File: src/rtl/reg_file_rename_pkg.sv
// Shared constants and types for the rename-aware register file.
// The ROB and dispatcher use the same widths and the "no producer" tag
// value, so they are defined once here rather than inside each block.
//
// Contents:
//   REG_NUM, DATA_W, ROB_SIZE, ROB_ID_W  - sizing constants
//   NON_DEP                              - tag meaning "value is architectural"
//   data_t / rob_id_t / reg_idx_t        - convenience typedefs
package reg_file_rename_pkg;

  localparam int REG_NUM   = 32;
  localparam int DATA_W    = 32;
  localparam int ROB_SIZE  = 16;
  localparam int ROB_ID_W  = 5;
  localparam int REG_IDX_W = $clog2(REG_NUM);

  typedef logic [DATA_W-1:0]    data_t;
  typedef logic [ROB_ID_W-1:0]  rob_id_t;
  typedef logic [REG_IDX_W-1:0] reg_idx_t;

  // One past the last real ROB entry, so it can never collide with a live tag.
  localparam rob_id_t NON_DEP = rob_id_t'(ROB_SIZE);

endpackage

File: src/rtl/reg_file_rename_read_port.sv
// One combinational operand read port of the rename register file.
// Given the selected register's stored tag and value, it produces the
// producer tag and operand value the dispatcher needs, including a
// same-cycle bypass of a value that is being retired right now.
//
// Ports:
//   rs_i            - source register index
//   tag_i, val_i    - stored tag/value of register rs_i
//   commit_*_i      - commit bus from the ROB (used for the bypass)
//   q_o             - producer tag, NON_DEP when the value is available
//   v_o             - operand value, 0 while a producer is pending
module regfile_read_port
  import reg_file_rename_pkg::*;
(
  input  logic     [REG_IDX_W-1:0] rs_i,
  input  logic     [ROB_ID_W-1:0]  tag_i,
  input  logic     [DATA_W-1:0]    val_i,
  input  logic                     commit_en_i,
  input  logic     [REG_IDX_W-1:0] commit_rd_i,
  input  logic     [ROB_ID_W-1:0]  commit_rob_id_i,
  input  logic     [DATA_W-1:0]    commit_value_i,
  output logic     [ROB_ID_W-1:0]  q_o,
  output logic     [DATA_W-1:0]    v_o
);

  logic bypass_hit;

  // The bypass only fires when the retiring instruction is the one this
  // register is still waiting on; a younger rename must keep its tag.
  assign bypass_hit = commit_en_i && (commit_rd_i == rs_i) && (tag_i == commit_rob_id_i);

  // Priority: x0, then the in-flight commit, then the stored state.
  always_comb begin
    q_o = NON_DEP;
    v_o = '0;
    if (rs_i == '0) begin
      q_o = NON_DEP;
      v_o = '0;
    end else if (bypass_hit) begin
      q_o = NON_DEP;
      v_o = commit_value_i;
    end else if (tag_i == NON_DEP) begin
      q_o = NON_DEP;
      v_o = val_i;
    end else begin
      q_o = tag_i;
      v_o = '0;
    end
  end

endmodule

File: src/rtl/reg_file_rename.sv
// Architectural register file with per-register rename tags.
// Dispatch renames a destination to the ROB entry that will produce it;
// commit retires values into the architectural registers; a mispredict
// flush discards every speculative tag.
//
// Ports:
//   clk_i, rst_ni        - clock and synchronous active-low reset
//   rdy_i                - global ready; state holds while low
//   flush_i              - mispredict, clears all tags
//   rename_*_i           - destination rename from the dispatcher
//   rs1_i, rs2_i         - source indices; qj_o/vj_o, qk_o/vk_o results
//   commit_*_i           - register-writing retirement from the ROB
module reg_file_rename
  import reg_file_rename_pkg::*;
(
  input  logic                 clk_i,
  input  logic                 rst_ni,
  input  logic                 rdy_i,
  input  logic                 flush_i,
  input  logic                 rename_en_i,
  input  logic [REG_IDX_W-1:0] rename_rd_i,
  input  logic [ROB_ID_W-1:0]  rename_rob_id_i,
  input  logic [REG_IDX_W-1:0] rs1_i,
  input  logic [REG_IDX_W-1:0] rs2_i,
  output logic [ROB_ID_W-1:0]  qj_o,
  output logic [DATA_W-1:0]    vj_o,
  output logic [ROB_ID_W-1:0]  qk_o,
  output logic [DATA_W-1:0]    vk_o,
  input  logic                 commit_en_i,
  input  logic [REG_IDX_W-1:0] commit_rd_i,
  input  logic [ROB_ID_W-1:0]  commit_rob_id_i,
  input  logic [DATA_W-1:0]    commit_value_i
);

  data_t   val_q [REG_NUM];
  data_t   val_d [REG_NUM];
  rob_id_t tag_q [REG_NUM];
  rob_id_t tag_d [REG_NUM];

  // Next-state computation. Commit is applied first so that a rename of
  // the same register in the same cycle overwrites the cleared tag. A
  // flush wipes every tag and drops the rename, but the commit's value
  // still lands because that instruction is older than the branch.
  always_comb begin
    val_d = val_q;
    tag_d = tag_q;
    if (commit_en_i && (commit_rd_i != '0)) begin
      val_d[commit_rd_i] = commit_value_i;
      if (tag_q[commit_rd_i] == commit_rob_id_i) begin
        tag_d[commit_rd_i] = NON_DEP;
      end
    end
    if (flush_i) begin
      for (int i = 0; i < REG_NUM; i++) begin
        tag_d[i] = NON_DEP;
      end
    end else if (rename_en_i && (rename_rd_i != '0)) begin
      tag_d[rename_rd_i] = rename_rob_id_i;
    end
  end

  // State registers. Reset wins over rdy; with rdy low nothing moves.
  // Entry 0 is never written, so it stays at its reset value forever.
  always_ff @(posedge clk_i) begin
    if (!rst_ni) begin
      for (int i = 0; i < REG_NUM; i++) begin
        val_q[i] <= '0;
        tag_q[i] <= NON_DEP;
      end
    end else if (rdy_i) begin
      val_q <= val_d;
      tag_q <= tag_d;
    end
  end

  regfile_read_port u_read_rs1 (
    .rs_i            (rs1_i),
    .tag_i           (tag_q[rs1_i]),
    .val_i           (val_q[rs1_i]),
    .commit_en_i     (commit_en_i),
    .commit_rd_i     (commit_rd_i),
    .commit_rob_id_i (commit_rob_id_i),
    .commit_value_i  (commit_value_i),
    .q_o             (qj_o),
    .v_o             (vj_o)
  );

  regfile_read_port u_read_rs2 (
    .rs_i            (rs2_i),
    .tag_i           (tag_q[rs2_i]),
    .val_i           (val_q[rs2_i]),
    .commit_en_i     (commit_en_i),
    .commit_rd_i     (commit_rd_i),
    .commit_rob_id_i (commit_rob_id_i),
    .commit_value_i  (commit_value_i),
    .q_o             (qk_o),
    .v_o             (vk_o)
  );

endmodule

File: config.mk
export PLATFORM = asap7
export DESIGN_NAME = reg_file_rename
export DESIGN_NICKNAME = d
export VERILOG_FILES = /design/src/rtl/reg_file_rename_pkg.sv /design/src/rtl/reg_file_rename_read_port.sv /design/src/rtl/reg_file_rename.sv
export SDC_FILE = /design/constraint.sdc
export NUM_CORES = 2
export LEC_CHECK = 0
export BUFFER_PORTS_ARGS = -buffer_cell BUFx4_ASAP7_75t_R
export CORE_MARGIN = 0.75
export CORE_UTILIZATION = 35
export CORNER = TC
export CTS_CLUSTER_SIZE = 14
export DETAILED_ROUTE_END_ITERATION = 16
export SYNTH_ARGS = -nofsm -noshare
export SYNTH_HDL_FRONTEND = slang
export SYNTH_SLANG_ARGS = --single-unit
File: constraint.sdc
# times in ps, capacitances in fF
create_clock -name clk_i -period 460 [get_ports clk_i]
set_input_delay 69 -clock clk_i [delete_from_list [all_inputs] [get_ports clk_i]]
set_output_delay 69 -clock clk_i [all_outputs]
set_load 10 [all_outputs]
==> results.json <==
{
  "synth_area_leader_cell": "DFFHQNx1",
  "crit_family": "compound AO/OA/AOI/OAI gates",
  "switching_share_pct": 26.8,
  "drt_wl_total_um": 42700,
  "grt_pass1_vias": 83600,
  "initial_core_util_pct": 35.1,
  "max_slew.worst_pin.slew_ps": 270,
  "drtPass1Iterations": 5,
  "die_h_um": 58.1,
  "intPower_uw": 5650,
  "setup_violations": 86,
  "maxCapViolCount": 0,
  "post_drt_wl_per_cell_um": 4.18,
  "seq_area_frac_synth_pct": 30.0,
  "async_reset_ff_share_pct": 0,
  "syn_inst": 9549,
  "synth.cell_area_um2": 1120,
  "tns_ps": -10516,
  "gp_congestion": 0.661,
  "route.m3.wl_um": 19500,
  "h-tree-depth": 3,
  "crit_type": "reg2out",
  "grt_start_max_net_pins": 122,
  "insertedDiodeCount": 0,
  "die_x_um": 58.1,
  "power_uw": 7720,
  "die-area_um2": 3370,
  "p_comb_share_pct": 18.2,
  "grt_overflow_total": 0,
  "rsz0062_at_grt": "true",
  "setup_ws_ps": -152,
  "nNetsFinal": 9635,
  "final_util_pct": 38.5,
  "hold_viol_final": 0,
  "cp_cell_sequence": "BUFx3, NAND2x1, OA211x2, OR3x1, AO33x2, OR4x1, OR5x1, BUFx10, BUFx12f, AOI21x1, AO21x2, BUFx6f",
  "end_kind": "output pin",
  "final.setup_skew_ps": 16.1,
  "detail-route-antenna-nets": 0,
  "ys.flop_type": "DFFHQNx1",
  "critPathArrivalTime_ps": 543,
  "cts_sinks": 1152,
  "dp_hpwl_um": 27600,
  "power.share.clock_pct": 42.6,
  "m4_length_um": 7770,
  "pwr-share-seq_pct": 39.3,
  "coreArea_um2": 3190,
  "io_buffers": 141,
  "slew_violations": 0,
  "clockRootBuffer": "BUFx16f",
  "crit_fanout": 8,
  "clk_latency_ps": 112,
  "powerDensity_nw_per_um2": 6290,
  "synth_warnings": 1,
  "cts_tree": "built",
  "row_count": 209,
  "dp_slack_ps": -106,
  "vdd_drop_max_mv": 4.60,
  "p_leak_uw": 1.27,
  "via_per_inst": 9.93,
  "yosys-top-cells-count": "2,123 x OA211x2, 1,557 x NAND2x1, 1,152 x DFFHQNx1, 1,103 x AO21x1, 1,051 x BUFx2",
  "num_vias": 101000,
  "worstPathRequired_ps": 391,
  "wirelength_m2_um": 13900,
  "slowest_delay_ps": 63,
  "syn_to_final_growth_pct": 9.60,
  "synth-seq-cells": 1152,
  "max_slew_margin_pct": 15.7,
  "switchingPower_uw": 2070,
  "synth_top_area_share_pct": 30.0,
  "synthTopCellsByArea": "DFFHQNx1 30%, OA211x2 22%, NAND2x1 12%",
  "drt-initial-drc-count": 3368,
  "grt_pass1_wl_um": 57800,
  "synth_cell_types": 39,
  "yosysMostFrequentCell": "OA211x2",
  "synth_nets": 9617,
  "min_period_ps": 612,
  "layout-drive-gt1-share_pct": 39.0,
  "violations": "negative setup slack",
  "track_usage_pct": 14.4,
  "slowest_stage": "DFFHQNx1",
  "clk_pin_slew_ps": 15,
  "period_share_pct": 133,
  "status": "finished with violations",
  "drc": 0,
  "fmax_mhz": 1630,
  "path_buf_inv": 4,
  "cts_buffer_depth": 3,
  "cts_buffers": 92,
  "hp-class": "in2reg",
  "startpoint_type": "register",
  "postSynthAreaPerCell_um2": 0.117,
  "io_pins": 142
}
-- cells by family (layout without fill, tap and decap cells) --
family | count (synthesis) | count (layout) | synth area share (%)
buf+inv | 1864 | 1891 | 10.5
xor+xnor | 13 | 13 | 0.186
simple gates | 2712 | 2712 | 21.5
compound gates | 3808 | 3808 | 37.8
flops | 1152 | 1152 | 30.0
-- placed cells by master, fill, tap and decap left out, types with 26 or more instances in the layout --
master / instances
DFFHQNx1: 1151
AND5x2: 26
BUFx10: 26
OAI21x1: 151
AO21x1: 1069
OR3x1: 429
BUFx3: 559
AOI21x1: 64
BUFx4: 62
OA31x2: 74
AND3x1: 189
OR2x2: 57
OA211x2: 2123
INVx1: 731
NAND2x1: 1555
AO32x1: 66
NOR2x1: 236
OA21x2: 64
BUFx6f: 352
BUFx12f: 28
BUFx24: 96
AND5x1: 39
AO21x2: 64
AND2x2: 118
AO221x1: 65
-- metal layers --
metal | up-vias | GRT usage (%) | share of wire, %
M1 | 34100 | - | -
M2 | 55900 | 32.3 | 32
M3 | 10300 | 27.9 | 46
M4 | 953 | 6.85 | 18
M5 | 26 | 3.32 | 3.5
M6 | 0 | 0.0257 | 0.075
M7 | - | 0 | 0
-- flip-flops by register name, summed over array words and instances, names as in the netlist --
register	cells
val_q	992
tag_q	160
-- worst min-delay path, cell delays in order --
cell    delay [ps]
BUFx4           26
AO32x1          24
OA21x2          22
-- final timing paths --
check	cells past startpoint	slack, ps	end	from
max	12	-152	vk_o[6]	tag_q[20]$_SDFFE_PN0P_
min	3	20	tag_q[137]$_SDFFE_PN0P_	rename_rob_id_i[2]
max reg2reg	10	-3	tag_q[66]$_SDFFE_PN0P_	tag_q[130]$_SDFFE_PN0P_
min reg2reg	2	69	tag_q[155]$_SDFFE_PN0P_	tag_q[155]$_SDFFE_PN0P_
-- power groups by stage --
stage,clock network (uW),registers (uW),logic (uW)
after global routing,3370,3030,1430
after detailed placement,0,3120,1300
final,3290,3030,1400
after global placement,0,3120,1300
after floorplan,0,3120,993
after CTS,3270,3030,1350
-- metrics by stage --
stage / hold slack, ps / cells / instance area, um^2
6_report: 20.1 / 10200 / 1230
5_1_grt: 16.4 / 10200 / 1230
4_1_cts: 1.51 / 10200 / 1220
3_5_place_dp: 67.8 / 10000 / 1160
3_3_place_gp: 67.5 / 10000 / 1160
2_1_floorplan: 52.6 / 9549 / 1120
-- area by class of cell --
cell class	count	area [um^2]
fill	14500	1960
multi-input combinational	6533	673
sequential	1152	336
timing repair buffer	1044	123
clock buffer	97	41.3
inverter	744	32.9
tap	629	18.3
clock inverter	6	2.68
-- timing repair --
item,4_1_cts,5_1_grt
pin swaps,44,36
hold endpoints to repair,22,0
hold buffers,6,0
gates resized for setup,234,48
endpoints found under the setup margin,76,156
setup buffers,24,13
gates cloned,10,7
(Power assumes the default switching activity.)
